<file path="config.mk">
export PLATFORM = asap7
export DESIGN_NAME = uart_receiver
export DESIGN_NICKNAME = d
export VERILOG_FILES = /design/src/rtl/uart_receiver.sv
export SDC_FILE = /design/constraint.sdc
export NUM_CORES = 1
export LEC_CHECK = 0
export ABC_AREA = 1
export BUFFER_PORTS_ARGS = -buffer_cell BUFx2_ASAP7_75t_R
export CAP_MARGIN = 30
export CORE_MARGIN = 1.5
export CORE_UTILIZATION = 30
export CORNER = TC
export DETAILED_ROUTE_END_ITERATION = 10
export PLACE_DENSITY = 0.56
export SYNTH_ARGS = -nofsm -noshare
export SYNTH_HDL_FRONTEND = slang
export SYNTH_SLANG_ARGS = --single-unit
</file>
<file path="constraint.sdc">
# times in ps, capacitances in fF
create_clock -name clk -period 560 [get_ports clk]
set_input_delay 112 -clock clk [delete_from_list [all_inputs] [get_ports clk]]
set_output_delay 112 -clock clk [all_outputs]
set_load 2 [all_outputs]
</file>
<file path="src/rtl/uart_receiver.sv">
// uart_receiver: 16x oversampled 8E1 UART receiver with 2-of-3 mid-bit majority sampling
module uart_receiver #(
    parameter int SYNC_STAGES = 2,
    parameter int OVERSAMPLE  = 16
) (
    input  logic       clk,
    input  logic       reset,
    input  logic       RxD,
    input  logic [2:0] baud_select,
    input  logic       Rx_EN,
    output logic [7:0] Rx_DATA,
    output logic       Rx_VALID,
    output logic       Rx_PERROR,
    output logic       Rx_FERROR
);
    localparam int TW = $clog2(OVERSAMPLE);
    typedef enum logic [2:0] {IDLE, START, DATA, PARITY, STOP} state_t;
    state_t state;
    logic [SYNC_STAGES-1:0] sync;
    logic rxs, sample_tick, t9, t15, maj, s7, s8, par, armed;
    logic [2:0] baud_q, idx;
    logic [14:0] div_cnt, divisor;
    logic [TW-1:0] tick_cnt;
    logic [7:0] shadow;

    assign rxs = sync[SYNC_STAGES-1];
    always_comb begin
        divisor = baud_q == 3'd0 ? 15'd20833 :
                  baud_q == 3'd1 ? 15'd5208  :
                  baud_q == 3'd2 ? 15'd1302  :
                  baud_q == 3'd3 ? 15'd651   :
                  baud_q == 3'd4 ? 15'd326   :
                  baud_q == 3'd5 ? 15'd163   :
                  baud_q == 3'd6 ? 15'd109   : 15'd54;
        sample_tick = div_cnt == divisor - 15'd1;
        t9  = sample_tick && tick_cnt == TW'(9);
        t15 = sample_tick && tick_cnt == TW'(OVERSAMPLE - 1);
        maj = (s7 & s8) | (s7 & rxs) | (s8 & rxs);
    end

    always_ff @(posedge clk or posedge reset)
        if (reset) sync <= '1;
        else sync <= {sync[SYNC_STAGES-2:0], RxD};

    always_ff @(posedge clk or posedge reset)
        if (reset) begin
            state     <= IDLE;
            div_cnt   <= '0;
            tick_cnt  <= '0;
            idx       <= '0;
            baud_q    <= '0;
            shadow    <= '0;
            s7        <= 1'b0;
            s8        <= 1'b0;
            par       <= 1'b0;
            armed     <= 1'b1;
            Rx_DATA   <= '0;
            Rx_VALID  <= 1'b0;
            Rx_PERROR <= 1'b0;
            Rx_FERROR <= 1'b0;
        end else begin
            Rx_VALID <= 1'b0;
            div_cnt  <= sample_tick ? '0 : div_cnt + 15'd1;
            if (sample_tick) tick_cnt <= tick_cnt + TW'(1);
            if (sample_tick && tick_cnt == TW'(7)) s7 <= rxs;
            if (sample_tick && tick_cnt == TW'(8)) s8 <= rxs;
            if (!Rx_EN) state <= IDLE;
            else case (state)
                IDLE: begin
                    if (rxs) armed <= 1'b1;
                    if (armed && !rxs) begin
                        div_cnt   <= '0;
                        tick_cnt  <= '0;
                        baud_q    <= baud_select;
                        Rx_PERROR <= 1'b0;
                        Rx_FERROR <= 1'b0;
                        state     <= START;
                    end
                end
                START: begin
                    if (t9 && maj) state <= IDLE;
                    else if (t15) begin
                        idx   <= '0;
                        state <= DATA;
                    end
                end
                DATA: begin
                    if (t9) shadow[idx] <= maj;
                    if (t15) begin
                        idx <= idx + 3'd1;
                        if (idx == 3'd7) state <= PARITY;
                    end
                end
                PARITY: begin
                    if (t9) par <= maj;
                    if (t15) state <= STOP;
                end
                STOP: begin
                    // decide at mid-stop so a back-to-back start bit is never missed
                    if (t9) begin
                        Rx_DATA   <= shadow;
                        Rx_PERROR <= ^shadow ^ par;
                        Rx_FERROR <= ~maj;
                        Rx_VALID  <= ~(^shadow ^ par) & maj;
                        armed     <= maj;
                        state     <= IDLE;
                    end
                end
                default: state <= IDLE;
            endcase
        end
endmodule

</file>
* Word-level counts from Yosys, hierarchy flattened *
Index checks and enable logic that the tools add are counted.
Widths: inputs -> output; s select.

storage, ports and cells
  flip-flop bits (word level) = 53
  word-level logic and storage cells = 121
  bits of input ports = 7

cells by class
  magnitude comparators = 2
  bitwise logic cells = 9
  equal/unequal tests = 28
  reduce and logical (&&, ||, !) cells = 21
  multiplexer cells = 42
  add/sub/neg operators = 4

operators by type and width
  kind                   number
  $mux 15                5
  $mux 3                 11
  $mux 4                 4
  $add 15x1->15 const B  1
  $eq 15x15->1           1
  $eq 3x3->1 const B     5
  $ne 3x3->1 const B     5
  $pmux 3 s5             1
  $sub 15x1->15 const B  1
  $mux 13                1
  $eq 3x2->1 const B     4
  $eq 4x4->1 const B     3
  $ne 2x2->1 const B     6
  $reduce_and 3->1       4
  $mux 11                1
  $mux 10                1
  $mux 1                 9
  $mux 9                 1
  $bwmux 8               1
  $mux 8                 1
  $reduce_and 4->1       2
  $reduce_xor 8->1       1
  $logic_and 1x1->1      7
  $mux 7                 1
  other kinds (19)       29

* Longest topological paths before layout *
Gate-level depths: netlist of the first run.

  word-level depth = 15
  gate-level depth with buffers = 18
  mapped depth without buffers = 16

* Least setup slack after synthesis of the first run *
No wires, ideal clock.

  kind = flip-flop to flip-flop
  from = register baud_q[0]
  to = register idx[0]
  arrival = 412.4 ps
  required time = 537.9 ps
  stages on the path, launching flop included = 17
  clock period less this slack = 434.6 ps
  setup slack = 125.4 ps
  path through = DFFASRHQNx1 -> BUFx6f -> INVx3 -> FAx1 -> INVx1 -> NAND2x1 -> NAND2x1 -> AOI21x1 -> NAND2x1 -> NOR2x1 -> NAND3x1 -> NOR2x2 -> NAND3x2 -> OAI21x1 -> NAND2x2 -> NAND3x1 -> NAND2x2

between the ends
  longest elaborated chain between the ends = 14
  elaborated cells between the ends (all ways) = 23

RTL lines
  what                          RTL line  text
  start: declaration            21        logic [2:0] baud_q, idx;
  start signal: assignment      74        baud_q <= baud_select;
  $eq 3x3->1                    34        baud_q == 3'd6 ? 15'd109 : 15'd54;
  $mux 7                        34
  $mux 8                        33        baud_q == 3'd5 ? 15'd163 :
  $mux 9                        32        baud_q == 3'd4 ? 15'd326 :
  $mux 10                       31        baud_q == 3'd3 ? 15'd651 :
  $mux 11                       30        baud_q == 3'd2 ? 15'd1302 :
  $mux 13                       29        baud_q == 3'd1 ? 15'd5208 :
  $mux 15 *                     28        divisor = baud_q == 3'd0 ? 15'd20833 :
  $sub 15x1->15 *               35        sample_tick = div_cnt == divisor - 15'd1;
  $eq 15x15->1 *                35
  $logic_and 1x1->1             36        t9 = sample_tick && tick_cnt == TW'(9);
  $logic_and 1x1->1             81        if (t9 && maj) state <= IDLE;
  $ne 2x2->1 (no line)          --
  $reduce_and 5->1 (no line) *  --
  end signal: assignment        90        idx <= idx + 3'd1;
  end: declaration              21

Every way passes the cells marked *; elsewhere a longest branch is shown, timed or not.
A chain may end at the register's enable or synchronous reset.

* Final worst setup path of the first run *
  from = register baud_q[0]
  to = register Rx_DATA[7]

between the ends
  longest elaborated chain between the ends = 12
  elaborated cells between the ends (all ways) = 18

RTL lines
  what                          RTL line  text
  $eq 3x3->1                    34
  $mux 7                        34
  $mux 8                        33
  $mux 9                        32
  $mux 10                       31
  $mux 11                       30
  $mux 13                       29
  $mux 15 *                     28
  $sub 15x1->15 *               35
  $eq 15x15->1 *                35
  $logic_and 1x1->1 *           36
  $reduce_and 3->1 (no line) *  --
  end signal: assignment        101       Rx_DATA <= shadow;
  end: declaration              11        output logic [7:0] Rx_DATA,

Marked as above.

==> key figures, run 1 <==
Status
  • Result of the run: finished, final reports clean

Timing
  • Fin. Hold Viols: 0
  • Final setup fails: 0
  • Summed negative setup slack over all endpoints: 0 ps
  • Period utilisation layout: approximately 93%
  • Worst Clk Skew: roughly 5.8 ps
  • Slew of the pin with the lowest slew margin: roughly 170 ps
  • Final worst hold slack: around 44 ps
  • Post-route minimum period: roughly 520 ps
  • Pins over their slew limit: 0
  • Worst setup margin: around 40 ps
  • Worst relative slew slack: 47.86%
  • Fmax: 1923 MHz
  • Unrepaired setup endpoints after global routing: false

Critical path
  • Class of the most critical setup path: flip-flop to flip-flop
  • Critical-path maximum fanout: 11
  • Kind of end point of the critical path: flip-flop
  • Arrival time at the worst endpoint: 582 ps
  • Startpoint type of the worst setup path: flip-flop
  • Worst reg2reg startpoint: baud_q[0]$_DFFE_PP0P_
  • Cell with the most instances on the worst path: NOR2x1_ASAP7_75t_R
  • Worst stage delay on the critical path: between 70 and 80 ps
  • Slowest cell on crit path: DFFASRHQNx1_ASAP7_75t_R
  • Minimum setup slack among reg-to-reg paths: ~40 ps
  • Required time worst endpoint: between 600 and 700 ps
  • Worst setup path start: baud_q[0]$_DFFE_PP0P_
  • Cells traversed along the worst timing path: INVx3, FAx1, NOR2x1, NOR2x1, OAI21x1, NOR2x1, NAND2x1, NOR2x1, NAND3x1, NOR3x1, AND3x1, INVx4, NOR2x1, AO21x1

Floorplan
  • Standard-cell rows: 51
  • I/O pins: 18
  • Starting density of the core: between 30% and 40%
  • Width of the chip: 17.12 um
  • Placeable core region: 194.1 um^2
  • Die ar.: 293.2 um^2
  • Height of the die: ~17 um

Worst hold path
  • Hold Crit Class: input pin to flip-flop
  • Source of the worst hold timing path: RxD

Final layout
  • Area added between synthesis and finish: 9.720%
  • Area of all sequential standard cells: around 20 um^2
  • Total area of multi-input combinational cells: between 30 and 40 um^2
  • Share of final-layout standard cells stronger than drive strength 1: around 17%
  • Final cell count without fillers: 620
  • Diode insertion count for antenna repair: 0
  • # nets final: roughly 530
  • Number of inserted filler cells in the final layout: roughly 950

Routing
  • Final ANT Viol Nets: 0
  • Vias post-DR: around 3,800
  • Detailed Routing Iterations Pass 1: 4
  • DR DRC count: 0
  • Total Routed Length: between 1000 and 1500 um
  • Routed wire per std cell: 1.698 um
  • Vias per cell: between 6 and 7
  • Number of DRC violations after detailed-routing iteration 0: 72

Logic synthesis
  • Primary FF master, synth: DFFASRHQNx1_ASAP7_75t_R
  • Number of distinct library cells after synthesis: 37
  • Total of warnings raised by yosys: 1
  • Async S/R FF share, synth: 100.0%
  • Synthesized area divided by synthesized cell count: roughly 0.13 um^2
  • Register area share after synthesis: 33.57%
  • Total standard cell area after synthesis: 59.85 um^2
  • Synthesized flop and latch total: 53
  • Gate count after technology mapping: between 400 and 500

Clock network
  • # resized after CTS: 0
  • Insertion delay of the later-clocked pin in the worst-skew pair: roughly 63 ps
  • Count of hold buffers inserted by post-cts repair: 0
  • CTS H-tree depth: 2
  • Clock transition at the registers of the reported paths: around 34 ps
  • TritonCTS clock tree: built
  • CTS buffer count: 5
  • Number of sinks driven by the clock tree: 53
  • Clock tree root buffer cell: BUFx4_ASAP7_75t_R
  • Post-CTS repair timing setup buffer count: 0
  • Largest buffer count on any clock path: 2

Power
  • Cell leakage power: roughly 43 nW
  • Power per cell area: between 8000 and 9000 nW/um^2
  • Worst vdd ir: about 2.1 mV
  • Sum of internal, switching and leakage power: between 0.5 and 0.6 mW

Global route
  • Global-route wire length before repair: ~1700 um
  • GRT overflow: 0
  • Number of global-route vias before repair: 3,593
  • Global-route usage over all layers: about 4.5%
  • Pin count of the biggest net entering global routing: 36

Job
  • Max-cap check violation count: 0

Place
  • Count of placed standard cells including taps: about 610
  • HPWL after detailed placement: 843.3 um
  • Total of buffers placed on input and output ports: 17
  • Worst setup timing slack at the placement stage: roughly 46 ps
  • Placer's final routability congestion estimate: between 0.5 and 0.6
==> flip-flops by register name (all words and copies together) (netlist names) <==
| name | cells |
|---|---|
| sync | 2 |
| state | 3 |
| s8 | 1 |
| armed | 1 |
| idx | 3 |
| Rx_PERROR | 1 |
| baud_q | 3 |
| div_cnt | 15 |
| par | 1 |
| tick_cnt | 4 |
| Rx_DATA | 8 |
| shadow | 8 |
| Rx_VALID | 1 |
| s7 | 1 |
| Rx_FERROR | 1 |
==> worst max-delay path, delay by kind of cell (launching register included) <==
| kind | cells | cell delay, ps |
|---|---|---|
| AND/OR/NAND/NOR | 9 | 275 |
| buffers and inverters | 2 | 54 |
| AO/OA/AOI/OAI | 2 | 35 |
| adder cells (fa/ha/maj) | 1 | 74 |
| flip-flops | 1 | 74 |
==> power breakdown <==
group | leakage [nW] | switching (mW) | internal, mW | total, mW
sequential | 8.42 | 0.0235 | 0.0990 | 0.122
clock | 0.978 | 0.0409 | 0.0198 | 0.0607
combinational | 34.1 | 0.240 | 0.135 | 0.375
==> cell usage in the layout (no fill, tap or decap), types with 13 or more instances in the layout <==
master / n
TIEHIx1_ASAP7_75t_R: 53
NAND2x1_ASAP7_75t_R: 44
OAI21x1_ASAP7_75t_R: 26
XOR2x2_ASAP7_75t_R: 17
DFFASRHQNx1_ASAP7_75t_R: 53
BUFx2_ASAP7_75t_R: 17
NAND3x1_ASAP7_75t_R: 18
NOR3x1_ASAP7_75t_R: 13
INVx1_ASAP7_75t_R: 65
AOI21x1_ASAP7_75t_R: 26
AND3x1_ASAP7_75t_R: 30
NOR2x1_ASAP7_75t_R: 53
AO21x1_ASAP7_75t_R: 26
==> layer usage <==
metal	routed length [um]	GRT usage [%]	vias to the layer above
M1	-	-	1519
M2	450	10.61	2168
M3	522	8.882	149
M4	61	0.9673	13
M5	19	1.172	0
M6	0	0	0
M7	0	0	-
==> per-stage QoR <==
step	instance area (um^2)	util, %
floorplan	62.13	-
global placement	64.63	33.30
detailed placement	64.63	33.30
CTS	65.67	33.84
global route	65.67	33.84
finish	65.67	33.84
==> kinds of logic (layout without fill, tap and decap cells) <==
logic type | Yosys count | after routing | synth area share (%)
AOI/OAI and AO/OA | 85 | 85 | 15.32
xor gates and xnor gates | 20 | 20 | 5.384
adders and majority gates | 2 | 2 | 0.5603
buffers and inverters | 91 | 102 | 9.062
DFF | 53 | 53 | 33.57
other | 1 | 53 | 0.07308
and+or+nand+nor | 203 | 203 | 36.03
==> path summary, 6_finish.rpt <==
kind                                               end  cells after the start
worst min register to register       sync[1]$_DFF_PP1_                      1
max in group asynchronous        div_cnt[11]$_DFF_PP0_                      3
worst max register to register  Rx_DATA[7]$_DFFE_PP0P_                     14
min in group asynchronous        baud_q[2]$_DFFE_PP0P_                      2
worst max-delay path            Rx_DATA[7]$_DFFE_PP0P_                     14
worst min-delay path                 sync[0]$_DFF_PP1_                      1
==> synthesized netlist by cell type (all sizes together), types with 9 or more instances <==
library cell / instances / area share, %
BUF: 18 / 3.5
NAND3: 20 / 5.8
NOR3: 14 / 4.0
DFFASRHQN: 53 / 34
OR3: 9 / 1.3
OAI21: 26 / 5.1
NAND2: 50 / 7.9
NOR2: 59 / 9.2
AOI21: 26 / 5.1
AND3: 30 / 4.4
XOR2: 18 / 4.8
INV: 73 / 5.6
AO21: 26 / 3.8
AND2: 10 / 1.6
==> area by class of cell <==
class	instances	area share [%]
inverter	73	5.129
sequential	53	30.59
timing repair buffer	21	2.420
multi-input combinational	310	52.22
tie	53	3.530
clock inverter	3	0.7993
tap	102	4.529
clock buffer	5	0.7771
Power figures use the tool's default switching activity.
==> run 2, diff against run 1 <==
--- a/config.mk
+++ b/config.mk
@@ -9,10 +9,10 @@
 export BUFFER_PORTS_ARGS = -buffer_cell BUFx2_ASAP7_75t_R
 export CAP_MARGIN = 30
 export CORE_MARGIN = 1.5
-export CORE_UTILIZATION = 30
+export CORE_UTILIZATION = 39
 export CORNER = TC
 export DETAILED_ROUTE_END_ITERATION = 10
-export PLACE_DENSITY = 0.56
+export PLACE_DENSITY = 0.66
 export SYNTH_ARGS = -nofsm -noshare
 export SYNTH_HDL_FRONTEND = slang
 export SYNTH_SLANG_ARGS = --single-unit
==> key figures, run 2 (synthesized netlist as in run 1, its figures left out) <==
Status
  • Result of the run: finished, final reports clean

Clock network
  • Count of hold buffers inserted by post-cts repair: 0 (unchanged)
  • Post-CTS repair timing setup buffer count: 0 (unchanged)
  • Clock transition at the registers of the reported paths: 34 ps (about the same)
  • # resized after CTS: 0 (unchanged)
  • Insertion delay of the later-clocked pin in the worst-skew pair: 63 ps (about the same)
  • CTS buffer count: 5 (unchanged)
  • Number of sinks driven by the clock tree: 53 (unchanged)
  • TritonCTS clock tree: built
  • Clock tree root buffer cell: BUFx4_ASAP7_75t_R
  • Largest buffer count on any clock path: 2 (unchanged)
  • CTS H-tree depth: 2 (unchanged)

Final layout
  • Commonest cells after routing, fill and taps aside: 65 x INVx1_ASAP7_75t_R, 53 x DFFASRHQNx1_ASAP7_75t_R, 53 x TIEHIx1_ASAP7_75t_R, 53 x NOR2x1_ASAP7_75t_R, 44 x NAND2x1_ASAP7_75t_R
  • # nets final: 525 (unchanged)
  • Top Registers: div_cnt x15, Rx_DATA x8, shadow x8
  • Final cell count without fillers: 608 (-1.9%)
  • Area added between synthesis and finish: 9.135%
  • Number of flip-flops in the largest register: 15 (unchanged)
  • Diode insertion count for antenna repair: 0 (unchanged)
  • Leading cell type in the layout, fill and taps excluded: INVx1_ASAP7_75t_R
  • Most flops, register: div_cnt
  • Share of final-layout standard cells stronger than drive strength 1: 16.99% (unchanged)

Timing
  • Fmax: 1926 MHz (+0.16%)
  • Worst Clk Skew: 5.712 ps (-0.1020 ps)
  • Period utilisation layout: 92.70% (-0.15 points)
  • Unrepaired setup endpoints after global routing: false
  • Worst relative slew slack: 61.80% (+14 points)
  • Pins over their slew limit: 0 (unchanged)
  • Slew of the pin with the lowest slew margin: 122.2 ps (-44.59 ps)
  • Fin. Hold Viols: 0 (unchanged)
  • Summed negative setup slack over all endpoints: 0 ps (unchanged)
  • Final setup fails: 0 (unchanged)
  • Post-route minimum period: 519.1 ps (-0.8407 ps)

Routing
  • Number of DRC violations after detailed-routing iteration 0: 117 (+63%)
  • Vias per cell: 6.257 (+0.78%)
  • DR DRC count: 0 (unchanged)
  • Final ANT Viol Nets: 0 (unchanged)
  • Routed wire per std cell: 1.671 um (-1.6%)
  • Detailed Routing Iterations Pass 1: 3 (-1)
  • Total Routed Length: 1016 um (-3.5%)
  • Vias post-DR: 3,804 (-1.2%)

Job
  • Max-cap check violation count: 0 (unchanged)

Global route
  • Global-route usage over all layers: 5.515% (+1.1 points)
  • Pin count of the biggest net entering global routing: 32 (-11%)
  • Global-route wire length before repair: 1676 um (-3.4%)
  • GRT overflow: 0 (unchanged)
  • Number of global-route vias before repair: 3,439 (-4.3%)

Floorplan
  • Placeable core region: 150.2 um^2 (-23%)
  • Standard-cell rows: 45 (-12%)
  • Width of the chip: 15.39 um (-10%)
  • I/O pins: 18 (unchanged)
  • Die ar.: 236.8 um^2 (-19%)
  • Height of the die: 15.39 um (-10%)
  • Starting density of the core: 39.84% (+9.0 points)

Power
  • Worst vdd ir: 2.942 mV (+40%)
  • Power per cell area: 8532 nW/um^2 (+0.38%)
  • Cell leakage power: 43.46 nW (unchanged)

Place
  • Total of buffers placed on input and output ports: 17 (unchanged)
  • HPWL after detailed placement: 815 um (-3.4%)
  • Placer's final routability congestion estimate: 0.5433 (-4.7%)
  • Count of placed standard cells including taps: 600 (-2.0%)

Worst hold path
  • Hold Crit Class: flip-flop to flip-flop
  • Worst Hold Depth: 1 (unchanged)

Critical path
  • Kind of end point of the critical path: flip-flop
  • Startpoint type of the worst setup path: flip-flop
  • Arrival time at the worst endpoint: 582 ps (about the same)
  • Required time worst endpoint: 623 ps (about the same)
  • Worst Reg-to-Reg Cells: 14 (unchanged)
  • Class of the most critical setup path: flip-flop to flip-flop
  • Critical-path maximum fanout: 17 (+6)
==> run 2: cell counts in the layout (fill, tap and decap cells not counted) <==
Identical to the previous run, type by type.
==> run 2: final timing paths <==
kind / endpoint / start / slack (ps)
hold reg to reg: sync[1]$_DFF_PP1_ / sync[0]$_DFF_PP1_ / 46
max in group asynchronous: div_cnt[14]$_DFF_PP0_ / reset / 386
setup reg to reg: Rx_DATA[5]$_DFFE_PP0P_ / baud_q[2]$_DFFE_PP0P_ / 41
setup / recovery: Rx_DATA[5]$_DFFE_PP0P_ / baud_q[2]$_DFFE_PP0P_ / 41
min in group asynchronous: Rx_DATA[5]$_DFFE_PP0P_ / reset / 67
hold / removal: sync[1]$_DFF_PP1_ / sync[0]$_DFF_PP1_ / 46
==> run 2: power breakdown <==
group | total (mW) | switching, mW | internal (mW)
clock | 0.0596 | 0.0398 | 0.0198
sequential | 0.123 | 0.0240 | 0.0990
combinational | 0.375 | 0.240 | 0.135
total | 0.557 | 0.304 | 0.253
==> run 2: metrics by stage <==
| step | power, mW | setup WS, ps | hold slack (ps) | utilization (%) | cell area [um^2] |
|---|---|---|---|---|---|
| after floorplan | 0.4851 | 125.4 | 46.63 | - | 62.13 |
| after CTS | 0.5593 | 43.51 | 44.04 | 43.47 | 65.32 |
| after global routing | 0.5817 | 13.82 | 42.79 | 43.47 | 65.32 |
| after detailed placement | 0.4986 | 45.00 | 47.11 | 42.79 | 64.28 |
| final | 0.5573 | 40.89 | 45.54 | 43.47 | 65.32 |
| after global placement | 0.4964 | 51.30 | 46.99 | 42.79 | 64.28 |
==> run 2: area by class of cell <==
type	instances	area, um^2
clock buffer	5	0.5103
clock inverter	3	0.5249
fill	762	84.93
inverter	73	3.368
multi-input combinational	310	34.29
sequential	53	20.09
tap	90	2.624
tie	53	2.318
timing repair buffer	21	1.589
==> run 2: critical path, cell delays in order (launching register included) <==
cell and delay, ps:
DFFASRHQNx1_ASAP7_75t_R 73, BUFx3_ASAP7_75t_R 52, INVx3_ASAP7_75t_R 26, NOR2x2_ASAP7_75t_R 23, NOR2x1_ASAP7_75t_R 28, NAND2x1_ASAP7_75t_R 20
AOI21x1_ASAP7_75t_R 16, NAND2x1_ASAP7_75t_R 16, NOR2x1_ASAP7_75t_R 14, NAND3x1_ASAP7_75t_R 60, NOR3x1_ASAP7_75t_R 55, AND3x1_ASAP7_75t_R 59
INVx4_ASAP7_75t_R 29, NOR2x1_ASAP7_75t_R 14, AO21x1_ASAP7_75t_R 24
==> run 2: per-layer routing <==
| metal | up-vias | wire (um) | track usage (%) |
|---|---|---|---|
| M7 | - | 0 | 0 |
| M2 | 2123 | 450 | 14.13 |
| M3 | 146 | 471 | 10.24 |
| M4 | 15 | 72 | 1.183 |
| M1 | 1520 | - | - |
| M6 | 0 | 0 | 0 |
| M5 | 0 | 21 | 1.367 |
==> run 3, diff against run 2 <==
--- a/config.mk
+++ b/config.mk
@@ -13,6 +13,7 @@
 export CORNER = TC
 export DETAILED_ROUTE_END_ITERATION = 10
 export PLACE_DENSITY = 0.66
+export RECOVER_POWER = 25
 export SYNTH_ARGS = -nofsm -noshare
 export SYNTH_HDL_FRONTEND = slang
 export SYNTH_SLANG_ARGS = --single-unit
==> key figures, run 3 (synthesized netlist as in run 1, its figures left out) <==
Floorplan
  • I/O pins: 18 (unchanged)
  • Width of the chip: 15.39 um (unchanged)
  • Height of the die: 15.39 um (unchanged)
  • Starting density of the core: 39.84% (unchanged)
  • Placeable core region: 150.2 um^2 (unchanged)
  • Standard-cell rows: 45 (unchanged)
  • Die ar.: 236.8 um^2 (unchanged)

Final layout
  • Share of final-layout standard cells stronger than drive strength 1: 16.80% (-0.19 points)
  • Number of inserted filler cells in the final layout: 763 (+0.13%)
  • Diode insertion count for antenna repair: 0 (unchanged)
  • Top Registers: div_cnt x15, Rx_DATA x8, shadow x8
  • Number of flip-flops in the largest register: 15 (unchanged)
  • Total area of multi-input combinational cells: 34.29 um^2 (unchanged)
  • # nets final: 525 (unchanged)
  • Leading cell type in the layout, fill and taps excluded: INVx1_ASAP7_75t_R
  • Commonest cells after routing, fill and taps aside: 66 x INVx1_ASAP7_75t_R, 53 x DFFASRHQNx1_ASAP7_75t_R, 53 x TIEHIx1_ASAP7_75t_R, 53 x NOR2x1_ASAP7_75t_R, 44 x NAND2x1_ASAP7_75t_R
  • Area added between synthesis and finish: 9.086% (about the same)
  • Final std cell area, no fill: 65.29 um^2 (about the same)
  • Final cell count without fillers: 608 (unchanged)
  • Area of all sequential standard cells: 20.09 um^2 (unchanged)
  • Most flops, register: div_cnt

Routing
  • Vias per cell: 6.285 (+0.45%)
  • Vias post-DR: 3,821 (+0.45%)
  • Final ANT Viol Nets: 0 (unchanged)
  • Detail Route M3 WL: 472 um (+0.21%)
  • Total Routed Length: 1016 um (unchanged)
  • Routed wire per std cell: 1.671 um (unchanged)
  • M4 Wirelength: 74 um (+2.8%)
  • Number of DRC violations after detailed-routing iteration 0: 120 (+2.6%)
  • Highest metal layer used by the detailed router: M5
  • Detailed Routing Iterations Pass 1: 3 (unchanged)
  • Length of routed wiring on M2: 448 um (-0.44%)
  • DR DRC count: 0 (unchanged)

Clock network
  • Largest buffer count on any clock path: 2 (unchanged)
  • Insertion delay of the later-clocked pin in the worst-skew pair: 63 ps (about the same)
  • Post-CTS repair timing setup buffer count: 0 (unchanged)
  • CTS buffer count: 5 (unchanged)
  • CTS H-tree depth: 2 (unchanged)
  • Clock transition at the registers of the reported paths: 34 ps (about the same)
  • Clock tree root buffer cell: BUFx4_ASAP7_75t_R
  • Count of hold buffers inserted by post-cts repair: 0 (unchanged)
  • TritonCTS clock tree: built
  • # resized after CTS: 0 (unchanged)
  • Number of sinks driven by the clock tree: 53 (unchanged)

Global route
  • Global-route usage over all layers: 5.515% (unchanged)
  • Number of global-route vias before repair: 3,439 (unchanged)
  • GRT overflow: 0 (unchanged)
  • Pin count of the biggest net entering global routing: 32 (unchanged)
  • Global-route wire length before repair: 1676 um (unchanged)

Power
  • Cell leakage power: 43.40 nW (-0.14%)
  • Power per cell area: 8539 nW/um^2 (about the same)
  • Worst vdd ir: 2.940 mV (about the same)
  • Sum of internal, switching and leakage power: 0.5575 mW (about the same)

Timing
  • Fmax: 1928 MHz (about the same)
  • Fin. Hold Viols: 0 (unchanged)
  • Period utilisation layout: 92.61% (about the same)
  • Pins over their slew limit: 0 (unchanged)
  • Final worst hold slack: 45.56 ps (+0.02020 ps)
  • Unrepaired setup endpoints after global routing: false
  • Worst relative slew slack: 33.10% (-29 points)
  • Summed negative setup slack over all endpoints: 0 ps (unchanged)
  • Slew of the pin with the lowest slew margin: 214.1 ps (+91.84 ps)
  • Post-route minimum period: 518.6 ps (-0.5122 ps)
  • Worst Clk Skew: 5.457 ps (-0.2546 ps)
  • Final setup fails: 0 (unchanged)

Worst hold path
  • Source of the worst hold timing path: sync[0]$_DFF_PP1_
  • Worst Hold Depth: 1 (unchanged)
  • Hold Crit Class: flip-flop to flip-flop

Place
  • HPWL after detailed placement: 815 um (unchanged)
  • Total of buffers placed on input and output ports: 17 (unchanged)
  • Area of placed instances: 64.28 um^2 (unchanged)
  • Placer's final routability congestion estimate: 0.5433 (unchanged)
  • Count of placed standard cells including taps: 600 (unchanged)

Critical path
  • Cell family with the largest share of critical-path delay: simple AND/OR/NAND/NOR gates
  • Cells traversed along the worst timing path: BUFx3, INVx3, NOR2x2, NOR2x1, NAND2x1, AOI21x1, NAND2x1, NOR2x1, NAND3x1, NOR3x1, AND3x1, INVx4, NOR2x1, AO21x1
  • Worst setup path start: baud_q[2]$_DFFE_PP0P_
  • Startpoint type of the worst setup path: flip-flop
  • Number of stages on the worst setup path: 14 (unchanged)
  • Worst reg2reg startpoint: baud_q[2]$_DFFE_PP0P_
  • Slowest cell on crit path: DFFASRHQNx1_ASAP7_75t_R
  • Minimum setup slack among reg-to-reg paths: 41 ps (about the same)
  • Kind of end point of the critical path: flip-flop
  • Worst stage delay on the critical path: 73 ps (about the same)
  • Arrival time at the worst endpoint: 582 ps (about the same)
  • Critical path endpoint: Rx_DATA[5]$_DFFE_PP0P_
  • Critical-path maximum fanout: 17 (unchanged)
  • Worst Reg-to-Reg Cells: 14 (unchanged)
  • Class of the most critical setup path: flip-flop to flip-flop
  • Required time worst endpoint: 623 ps (about the same)
  • Cell with the most instances on the worst path: NOR2x1_ASAP7_75t_R
  • Capture instance of the worst register-to-register path: Rx_DATA[5]$_DFFE_PP0P_
  • Buffer and inverter count on the worst path: 3 (unchanged)

Job
  • Max-cap check violation count: 0 (unchanged)

Status
  • Result of the run: finished, final reports clean
## run 3: area by class of cell
cell class,count,area share (%)
Timing Repair Buffer,21,2.412
Clock inverter,3,0.8039
Multi-Input combinational cell,310,52.52
Tie cell,53,3.551
Clock buffer,5,0.7816
Inverter,73,5.136
Sequential cell,53,30.77
Tap cell,90,4.020
## run 3: report_power, final
part / internal [mW] / total [mW] / switching, mW
clock: 0.0198 / 0.0601 / 0.0403
combinational: 0.135 / 0.375 / 0.240
sequential: 0.0990 / 0.123 / 0.0239
total: 0.253 / 0.558 / 0.304
## run 3: through the flow
step | utilization (%) | worst slack [ps]
after floorplan | - | 125.4
after global placement | 42.79 | 51.30
after detailed placement | 42.79 | 45.00
after CTS | 43.47 | 43.51
after global routing | 43.45 | 13.82
final | 43.45 | 41.41
## run 3: metal layers
metal	vias up	GRT usage (%)
M1	1519	-
M2	2132	14.13
M3	152	10.24
M4	18	1.183
M5	0	1.367
M6	0	0
M7	-	0
## run 3: worst min path at each step
| stage | end | slack [ps] |
|---|---|---|
| floorplan | sync[1]$_DFF_PP1_ | 47 |
| global placement | sync[1]$_DFF_PP1_ | 47 |
| detailed placement | sync[1]$_DFF_PP1_ | 47 |
| CTS | sync[0]$_DFF_PP1_ | 44 |
| global route | sync[0]$_DFF_PP1_ | 43 |
| finish | sync[1]$_DFF_PP1_ | 46 |
